File: config.mk
export PLATFORM = asap7
export DESIGN_NAME = branch_redirect_arbiter
export DESIGN_NICKNAME = d
export VERILOG_FILES = /design/src/rtl/branch_redirect_arbiter.sv
export SDC_FILE = /design/constraint.sdc
export NUM_CORES = 1
export LEC_CHECK = 0
export BUFFER_PORTS_ARGS = -buffer_cell BUFx4_ASAP7_75t_R
export CAP_MARGIN = 40
export CORE_ASPECT_RATIO = 0.9
export CORE_UTILIZATION = 51
export CORNER = WC
export CTS_CLUSTER_DIAMETER = 20
export DETAILED_ROUTE_END_ITERATION = 8
export PLACE_DENSITY = 0.82
export SETUP_SLACK_MARGIN = 5.0
export SLEW_MARGIN = 40
export SYNTH_ARGS = -nofsm -noshare
export SYNTH_HDL_FRONTEND = slang
export SYNTH_SLANG_ARGS = --single-unit
File: constraint.sdc
# times in ps, capacitances in fF
create_clock -name clk -period 550 [get_ports clk]
set_input_delay 27.5 -clock clk [delete_from_list [all_inputs] [get_ports clk]]
set_output_delay 27.5 -clock clk [all_outputs]
set_load 1 [all_outputs]
File: src/rtl/branch_redirect_arbiter.sv
// Arbitrates exception, second-amend and first-amend flushes into one BPU
// checkpoint-restore burst followed by a fetch redirect handshake.
module branch_redirect_arbiter #(
    parameter int unsigned VADDR_W       = 32,
    parameter int unsigned CKPT_W        = 8,
    parameter int unsigned REPAIR_CYCLES = 2
) (
    input  logic               clk,
    input  logic               rst,

    input  logic               exc_req_i,
    input  logic [VADDR_W-1:0] exc_dest_i,

    input  logic               sba_req_i,
    input  logic [VADDR_W-1:0] sba_dest_i,
    input  logic               sba_take_i,
    input  logic [CKPT_W-1:0]  sba_ckpt_i,
    input  logic [VADDR_W-1:0] sba_errPC_i,

    input  logic               fba_req_i,
    input  logic [VADDR_W-1:0] fba_dest_i,
    input  logic               fba_take_i,
    input  logic [CKPT_W-1:0]  fba_ckpt_i,
    input  logic [VADDR_W-1:0] fba_errPC_i,

    output logic               sba_ack_o,
    output logic               fba_ack_o,

    output logic               rep_valid_o,
    output logic [CKPT_W-1:0]  rep_ckpt_o,
    output logic               rep_take_o,
    output logic [VADDR_W-1:0] rep_errPC_o,

    output logic               redir_valid_o,
    output logic [VADDR_W-1:0] redir_dest_o,
    input  logic               redir_ready_i,

    output logic               busy_o,
    output logic [31:0]        mispredict_cnt_o
);

    localparam int unsigned CNT_W = 4;

    typedef enum logic [1:0] {IDLE, REPAIR, REDIRECT} state_t;
    typedef enum logic [1:0] {SRC_NONE, SRC_EXC, SRC_SBA, SRC_FBA} src_t;

    state_t            state;
    src_t              src;
    logic [CNT_W-1:0]  repair_cnt;
    logic              sba_accept;
    logic              fba_accept;

    // The older instruction wins; an exc flush blocks both branch acks.
    assign sba_accept = !rst && sba_req_i && !exc_req_i &&
                        ((state == IDLE) || (src == SRC_FBA));
    assign fba_accept = !rst && fba_req_i && !exc_req_i && !sba_req_i &&
                        (state == IDLE);

    // Acks are same-cycle accept pulses, so they decode the live request.
    assign sba_ack_o = sba_accept;
    assign fba_ack_o = fba_accept;

    always_ff @(posedge clk) begin
        if (rst) begin
            state            <= IDLE;
            src              <= SRC_NONE;
            repair_cnt       <= '0;
            mispredict_cnt_o <= '0;
            rep_valid_o      <= 1'b0;
            rep_ckpt_o       <= '0;
            rep_take_o       <= 1'b0;
            rep_errPC_o      <= '0;
            redir_valid_o    <= 1'b0;
            redir_dest_o     <= '0;
            busy_o           <= 1'b0;
        end else if (exc_req_i) begin
            // Exception preempts everything, including a handshake this cycle.
            state         <= REDIRECT;
            src           <= SRC_EXC;
            redir_dest_o  <= exc_dest_i;
            repair_cnt    <= '0;
            rep_valid_o   <= 1'b0;
            redir_valid_o <= 1'b1;
            busy_o        <= 1'b1;
        end else if (sba_accept || fba_accept) begin
            state            <= REPAIR;
            src              <= sba_accept ? SRC_SBA : SRC_FBA;
            redir_dest_o     <= sba_accept ? sba_dest_i  : fba_dest_i;
            rep_take_o       <= sba_accept ? sba_take_i  : fba_take_i;
            rep_ckpt_o       <= sba_accept ? sba_ckpt_i  : fba_ckpt_i;
            rep_errPC_o      <= sba_accept ? sba_errPC_i : fba_errPC_i;
            mispredict_cnt_o <= mispredict_cnt_o + 32'd1;
            repair_cnt       <= CNT_W'(REPAIR_CYCLES - 1);
            rep_valid_o      <= 1'b1;
            redir_valid_o    <= 1'b0;
            busy_o           <= 1'b1;
        end else begin
            case (state)
                REPAIR: begin
                    if (repair_cnt == '0) begin
                        state         <= REDIRECT;
                        rep_valid_o   <= 1'b0;
                        redir_valid_o <= 1'b1;
                    end else begin
                        repair_cnt <= repair_cnt - CNT_W'(1);
                    end
                end
                REDIRECT: begin
                    if (redir_ready_i) begin
                        state         <= IDLE;
                        src           <= SRC_NONE;
                        redir_valid_o <= 1'b0;
                        busy_o        <= 1'b0;
                    end
                end
                default: begin
                    state         <= IDLE;
                    rep_valid_o   <= 1'b0;
                    redir_valid_o <= 1'b0;
                    busy_o        <= 1'b0;
                end
            endcase
        end
    end

endmodule

### Word level (Yosys, flattened, before mapping)

Index checks and enable logic that the tools add are counted.

* eq/ne operators: 10
* bitwise operators: 2
* reduce and logical (&&, ||, !) cells: 31
* multiplexer cells: 29
* add/sub/neg operators: 2

Operators with widths (number)
* two-way mux 32 bit: 4
* adder 32 x 1 -> 32 bit (second input constant): 1
* AND reduction 2 bit: 9
* two-way mux 1 bit: 14
* two-way mux 2 bit: 6
* inequality test 3 bit (second input constant): 3
* two-way mux 8 bit: 1
* inequality test 4 bit (second input constant): 2
* nonzero test 2 bit: 4
* logical AND 1 bit: 7
* case mux 1 bit (2 select lines): 3
* nonzero test 3 bit: 2
* == test 2 bit (second input constant): 2
* logical NOT 4 bit: 1
* inequality test 2 bit (second input constant): 2
* case mux 2 bit (2 select lines): 1
* subtractor 4 x 1 -> 4 bit (second input constant): 1
* logical NOT 1 bit: 3
* OR reduction 3 bit: 1
* == test 2 x 1 -> 1 bit (second input constant): 1
* logical NOT 2 bit: 1
* logical OR 1 bit: 2
* NOT 1 bit: 2
* OR reduction 2 bit: 1

* input port bits: 184
* flip-flop bits (word level): 116
* output and inout port bits: 110

### Logic depth before layout (Yosys ltp)

Gate-level depths: netlist (run 1).

* word-level depth: 8
* mapped depth: 10
* depth with buffers taken out: 6

### Worst setup path before layout (run 1)

Ideal clock, no wire load.

* path type: reg2reg
* start: register, netlist name redir_valid_o
* end: register redir_dest_o[25]
* setup time: 8.2 ps
* stages on the path, launching flop included: 10
* data required time: 541.8 ps
* arrival time: 434.8 ps
* buffers on the path: 4
* slack: 107.0 ps
* cell sequence: DFFHQNx1 -> NAND2x1 -> AO211x2 -> BUFx6f -> AND3x1 -> BUFx3 -> BUFx4f -> NAND2x1 -> OA211x2 -> BUFx3

RTL lines
* to (signal assigned): RTL line 80 `redir_dest_o <= exc_dest_i;`
* to (signal assigned): RTL line 88 `redir_dest_o <= sba_accept ? sba_dest_i : fba_dest_i;`
* to (decl): RTL line 35 `output logic [VADDR_W-1:0] redir_dest_o,`

==> results_dict.tcl, run 1 <==
set metrics [dict create \
    area_share_of_the_largest_cell_type_after_synthesis_pct 34.02 \
    synthesis_to_finish_area_growth_pct 35.19 \
    reg2reg_from "redir_valid_o" \
    flops_latches_synth 115 \
    maxSlewHeadroom_pct 42.86 \
    global_route.overflow_total 0 \
    outcome "finished clean" \
    setup.worst_path.class "reg2reg" \
    p_leak_nw 1999 \
    grt_start_max_net_pins 77 \
    antennaDiodeCount 0 \
    synthMostInstantiatedCell "INVx1" \
    detailedRoute.firstIterationViolations 172 \
    peakVddDrop_mv 2.272 \
    final-setup-viol-count 0 \
    die-width_um 16.65 \
    synth_largest_area_cell "DFFHQNx1" \
    fin_area_sq_um 133.3 \
    detailed_place_hpwl_um 1740 \
    power_density_nw_per_um2 4329 \
    detailedRoute.firstPassIterationCount 4 \
    timing.critical_path.arrival_ps 613 \
    drc 0 \
    number_of_buffers_created_by_cts 17 \
    dpl-instance-area_sq_um 119.1 \
    detail_route.wirelength_um 2541 \
    synth.area.top_cells "DFFHQNx1, OA211x2, AND2x2" \
    floorplan.io_pins 294 \
    timing.critical_path.from_type "register" \
    final.min_clock_period_ps 512.2 \
    vias_per_cell 6.734 \
    switching_power_w 0.0001259 \
    h-tree-depth 4 \
    std_cell_rows 48 \
    drive_gt1_share_pct 62.43 \
    grt_setup_unrepaired "false" \
    endpoint_kind "register" \
    maxCapViolations 0 \
    nets 1314 \
    seq_area_frac_synth_pct 34.02 \
    hold_start "rst" \
    first_global_vias 8000 \
    insertion_delay_ps 122 \
    holdCritPathClass "in2reg" \
    gr-usage-m4_pct 6.118 \
    place.port_buffers 293 \
    startpoint "redir_valid_o" \
    fin_tns_setup_ps 0 \
    final-max-slew-violation-count 0 \
    routed-via-count 8337 \
    synth_cell_type_count 29 \
    design.core.area_sq_um 189.0 \
    clock_net_sink_count 115 \
    cts_max_path_buffers 2 \
    asyncSetResetFlopFracSynth_pct 0 \
    clock-skew-final_ps 7.288 \
    finalWorstSetupSlack_ps 37.78 \
    root_buffer "BUFx4" \
    post_synth_instance_area_sq_um 98.58 \
    power_frac_seq_pct 37.1 \
    clock_tree_from_tritoncts "built" \
    globalplace.congestion 0.5691 \
    tightest_slew_ps 182.8 \
    clk_pin_slew_ps 21 \
    grt.total_usage_pct 12.16 \
    floorplan.initialDensity_pct 52.17 \
    die_height_um 15.19 \
    pwr-share-clk_pct 43.0 \
    total_power_w 0.0005769 \
    pre_cts_slack_ps 58.86 \
    max_freq_mhz 1952 \
    critPathMaxFanout 35 \
    dominantRegCellSynth "DFFHQNx1" \
    syn-instance-count 821 \
    grt_pass1_wl_um 3940 \
    netSwitchingFraction_pct 21.83 \
    dieArea_sq_um 253.0 \
    synth_net_count 1005 \
    period_share_pct 93.13 \
    synth-warning-count 1 \
    gr-usage-m3_pct 22.56 \
    critical_path_data_required_time_ps 651 \
    groute.layer.m2.usage_pct 25.97 \
    intPower_w 0.0004490 \
    post_synth.cell_area_avg_sq_um 0.1201 \
    synth_top_cells_by_count "INVx1, DFFHQNx1, AND2x2" \
    grt_most_used_layer "M2" \
    wire_per_inst_um 2.053 \
    pwr-share-comb_pct 19.9 \
    route.antenna.remaining_nets 0 \
    hold_viol 0 \
]
layer usage:
layer,wire [um],up-vias
M6,0,0
M7,0,-
M1,-,3270
M5,153,0
M2,896,4277
M4,347,167
M3,1144,623
final cells by class:
class | count | area [sq um]
Sequential cell | 115 | 33.53
Inverter | 119 | 5.263
Fill cell | 972 | 55.70
Clock buffer | 28 | 5.555
Clock inverter | 3 | 0.2624
Multi-Input combinational cell | 462 | 46.51
Tap cell | 96 | 2.799
Timing Repair Buffer | 415 | 39.34
state kept, by name, summed over array words and instances, names as in the netlist:
register and cells:
repair_cnt 4, busy_o 1, rep_valid_o 1, redir_dest_o 32, src 2, rep_ckpt_o 8
mispredict_cnt_o 32, state 1, rep_take_o 1, redir_valid_o 1, rep_errPC_o 32
worst max-delay path, cell delays in order, from the launching register on:
cell and delay (ps):
DFFHQNx1 101, NAND2x1 29, OR4x1 114, AND3x1 48
BUFx5 65, NAND2x1 37, OA211x2 45, BUFx2 26
final timing paths:
| check | slack (ps) | depth (start not counted) | endpoint |
|---|---|---|---|
| worst max-delay path | 38 | 7 | redir_dest_o[5] |
| worst min register to register | 98 | 2 | busy_o |
| worst min-delay path | 8 | 5 | state[0] |
| worst max register to register | 38 | 7 | redir_dest_o[5] |
per-stage QoR:
| step | util [%] | cells | hold slack, ps |
|---|---|---|---|
| 5_1_grt | 70.52 | 1238 | 3.570 |
| 2_1_floorplan | - | 821 | 43.69 |
| 6_report | 70.52 | 1238 | 7.887 |
| 3_3_place_gp | 63.02 | 1097 | 86.02 |
| 4_1_cts | 70.02 | 1229 | 5.080 |
| 3_5_place_dp | 63.02 | 1097 | 86.90 |
kinds of logic (layout without fill, tap and decap cells):
family / count (synthesis) / in the layout / share of synthesized area (%)
AND/OR/NAND/NOR: 254 / 254 / 23.32
buffers and inverters: 244 / 565 / 18.81
AO/OA/AOI/OAI: 200 / 200 / 22.54
flip-flops: 115 / 115 / 34.02
XOR/XNOR: 8 / 8 / 1.302
placed cells by master, fill, tap and decap left out, drive strengths merged:
cell,n
BUF,443
INV,122
DFFHQN,115
AND2,91
OA211,78
OA21,76
OR3,70
NAND2,36
OAI21,17
AOI21,15
OR4,14
NOR2,10
AND3,10
AO21,10
OR2,9
XNOR2,8
OR5,6
AND4,5
AOI211,3
NOR3,2
AO211,1
AND5,1
power groups by stage:
| stage | Combinational, W | Clock, W | Sequential, W |
|---|---|---|---|
| after floorplan | 0.0000716 | 0 | 0.000219 |
| after global placement | 0.000101 | 0 | 0.000220 |
| after detailed placement | 0.000101 | 0 | 0.000220 |
| after CTS | 0.000113 | 0.000250 | 0.000214 |
| after global routing | 0.000120 | 0.000257 | 0.000214 |
| final | 0.000115 | 0.000248 | 0.000214 |
timing repair:
| action | in CTS | in global routing |
|---|---|---|
| hold buffers | 101 | 0 |
| endpoints found under the hold margin | 39 | 0 |
| pin swaps | 0 | 1 |
| setup buffers | 0 | 5 |
| gates resized for setup | 2 | 0 |
| setup endpoints to repair | 1 | 1 |
Power figures use the tool's default switching activity.
==> inputs of run 2 (changes only) <==
Settings changed: CTS_CLUSTER_DIAMETER 20 to 5, REMOVE_ABC_BUFFERS set to 1.
==> run 2 against run 1 <==
Net effect:
- flip-flop and latch count did not move
- clock-buffer cell count rose by 1
- via count fell by 2.4%
- critical endpoint is now sba_ack_o
- utilization fell by 0.42 points
- global-route usage fell by 0.31 points
==> results_dict.tcl, run 2 (synthesis results as in run 1) <==
set metrics [dict create \
    setup.worst_path.class "reg2out" \
    endpoint_kind "output pin" \
    first_global_vias 7767 \
    insertion_delay_ps 120 \
    clock-skew-final_ps 7.475 \
    detailedRoute.firstIterationViolations 155 \
    place.port_buffers 293 \
    maxSlewHeadroom_pct 43.21 \
    holdCritPathClass "in2reg" \
    grt_start_max_net_pins 59 \
    critical_path_data_required_time_ps 523 \
    design.core.area_sq_um 189.0 \
    cp_top_family "buffers and inverters" \
    cts_max_path_buffers 2 \
    final-setup-viol-count 0 \
    route.antenna.remaining_nets 0 \
    globalplace.congestion 0.5586 \
    gr-usage-m3_pct 20.31 \
    worstPathCellList "NAND2x1 > AO211x2 > INVx4 > BUFx4" \
    nFillCells 912 \
    grt.total_usage_pct 11.84 \
    crit_path_top_delay_cell "DFFHQNx1" \
    final-seq-area_sq_um 33.53 \
    top_regs "mispredict_cnt_o: 32 flops, redir_dest_o: 32 flops, rep_errPC_o: 32 flops" \
    layout_common_cells "BUFx4, INVx1, DFFHQNx1, BUFx2, AND2x2" \
    h-tree-depth 4 \
    placedCellCount 1099 \
    instances_no_fill 1236 \
    floorplan.io_pins 294 \
    hold_viol 0 \
    grt_pass1_wl_um 3849 \
    timing.critical_path.from_type "register" \
    detailedRoute.firstPassIterationCount 3 \
    synthesis_to_finish_area_growth_pct 34.37 \
    std_cell_rows 48 \
    critPathMaxFanout 45 \
    clk_pin_slew_ps 20 \
    max_stage_delay_ps 96 \
    power_density_nw_per_um2 4104 \
    vias_per_cell 6.587 \
    period_share_pct 94.69 \
    floorplan.initialDensity_pct 52.17 \
    die_height_um 15.19 \
    antennaDiodeCount 0 \
    cts_post_setup_buffers_inserted 0 \
    detailed_place_hpwl_um 1758 \
    layout_commonest_cell "BUFx4" \
    multi_input_comb_area_sq_um 46.50 \
    final-max-slew-violation-count 0 \
    global_route.overflow_total 0 \
    number_of_buffers_created_by_cts 17 \
    peakVddDrop_mv 1.818 \
    die-width_um 16.65 \
    tightest_slew_ps 181.7 \
    holdWs_ps 11.61 \
    crit_buf_inv 2 \
    detail_route.wirelength_um 2477 \
    outcome "finished clean" \
    fin_tns_setup_ps 0 \
    maxCapViolations 0 \
    grt_most_used_layer "M2" \
    routed-via-count 8141 \
    root_buffer "BUFx4" \
    groute.layer.m2.usage_pct 26.10 \
    final.min_clock_period_ps 520.8 \
    nets 1313 \
    p_leak_nw 1976 \
    wire_per_inst_um 2.004 \
    max_freq_mhz 1920 \
    clock_net_sink_count 115 \
    drc 0 \
    drive_gt1_share_pct 62.28 \
    dieArea_sq_um 253.0 \
    gr-usage-m4_pct 8.363 \
    timing.critical_path.arrival_ps 493 \
    clock_tree_from_tritoncts "built" \
    grt_setup_unrepaired "false" \
]
## run 2: cell count changes in the layout (fill, tap and decap cells not counted), sizes merged
cell / change
INV: -2
## run 2: per-stage QoR
| stage | power (W) | cell area, sq um | worst slack, ps | util, % |
|---|---|---|---|---|
| after floorplan | 0.0002711 | 85.26 | -190.7 | - |
| final | 0.0005436 | 132.5 | 29.22 | 70.10 |
| after CTS | 0.0005438 | 131.5 | 12.83 | 69.59 |
| after detailed placement | 0.0003215 | 119.2 | 40.61 | 63.08 |
| after global placement | 0.0003212 | 119.2 | 14.40 | 63.07 |
| after global routing | 0.0005590 | 132.5 | 6.525 | 70.10 |
## run 2: final timing paths
| kind | cells past startpoint | startpoint | to | slack, ps |
|---|---|---|---|---|
| worst max-delay path | 4 | state[0] | sba_ack_o | 29 |
| worst min register to register | 2 | busy_o | busy_o | 98 |
| worst max register to register | 5 | state[0] | rep_errPC_o[11] | 49 |
| worst min-delay path | 5 | redir_ready_i | busy_o | 12 |
## run 2: area by class of cell
cell class                      count  share of cell area, %
Multi-Input combinational cell    462                  35.10
Timing Repair Buffer              414                  29.69
Tap cell                           96                  2.113
Clock inverter                      1                0.05504
Inverter                          119                  3.996
Sequential cell                   115                  25.32
Clock buffer                       29                  3.731
## run 2: routing by layer
metal / vias up / wire (um)
M7: - / 0
M6: 0 / 0
M3: 640 / 1030
M1: 3267 / -
M2: 4122 / 908
M4: 112 / 436
M5: 0 / 102
## run 2: tightest hold or removal path, stage by stage
cell and delay [ps]:
BUFx2 20, BUFx4 32, OR3x1 27, AO21x1 30
AOI21x1 13
## run 2: report_power, final
group	internal [W]	switching (W)
registers	0.000209	0.00000487
clock network	0.000139	0.0000755
logic	0.0000754	0.0000379
## run 2: repair_timing
item	CTS	global route
resized for setup	0	1
hold endpoints to repair	40	1
hold buffers	100	1
endpoints found under the setup margin	0	1
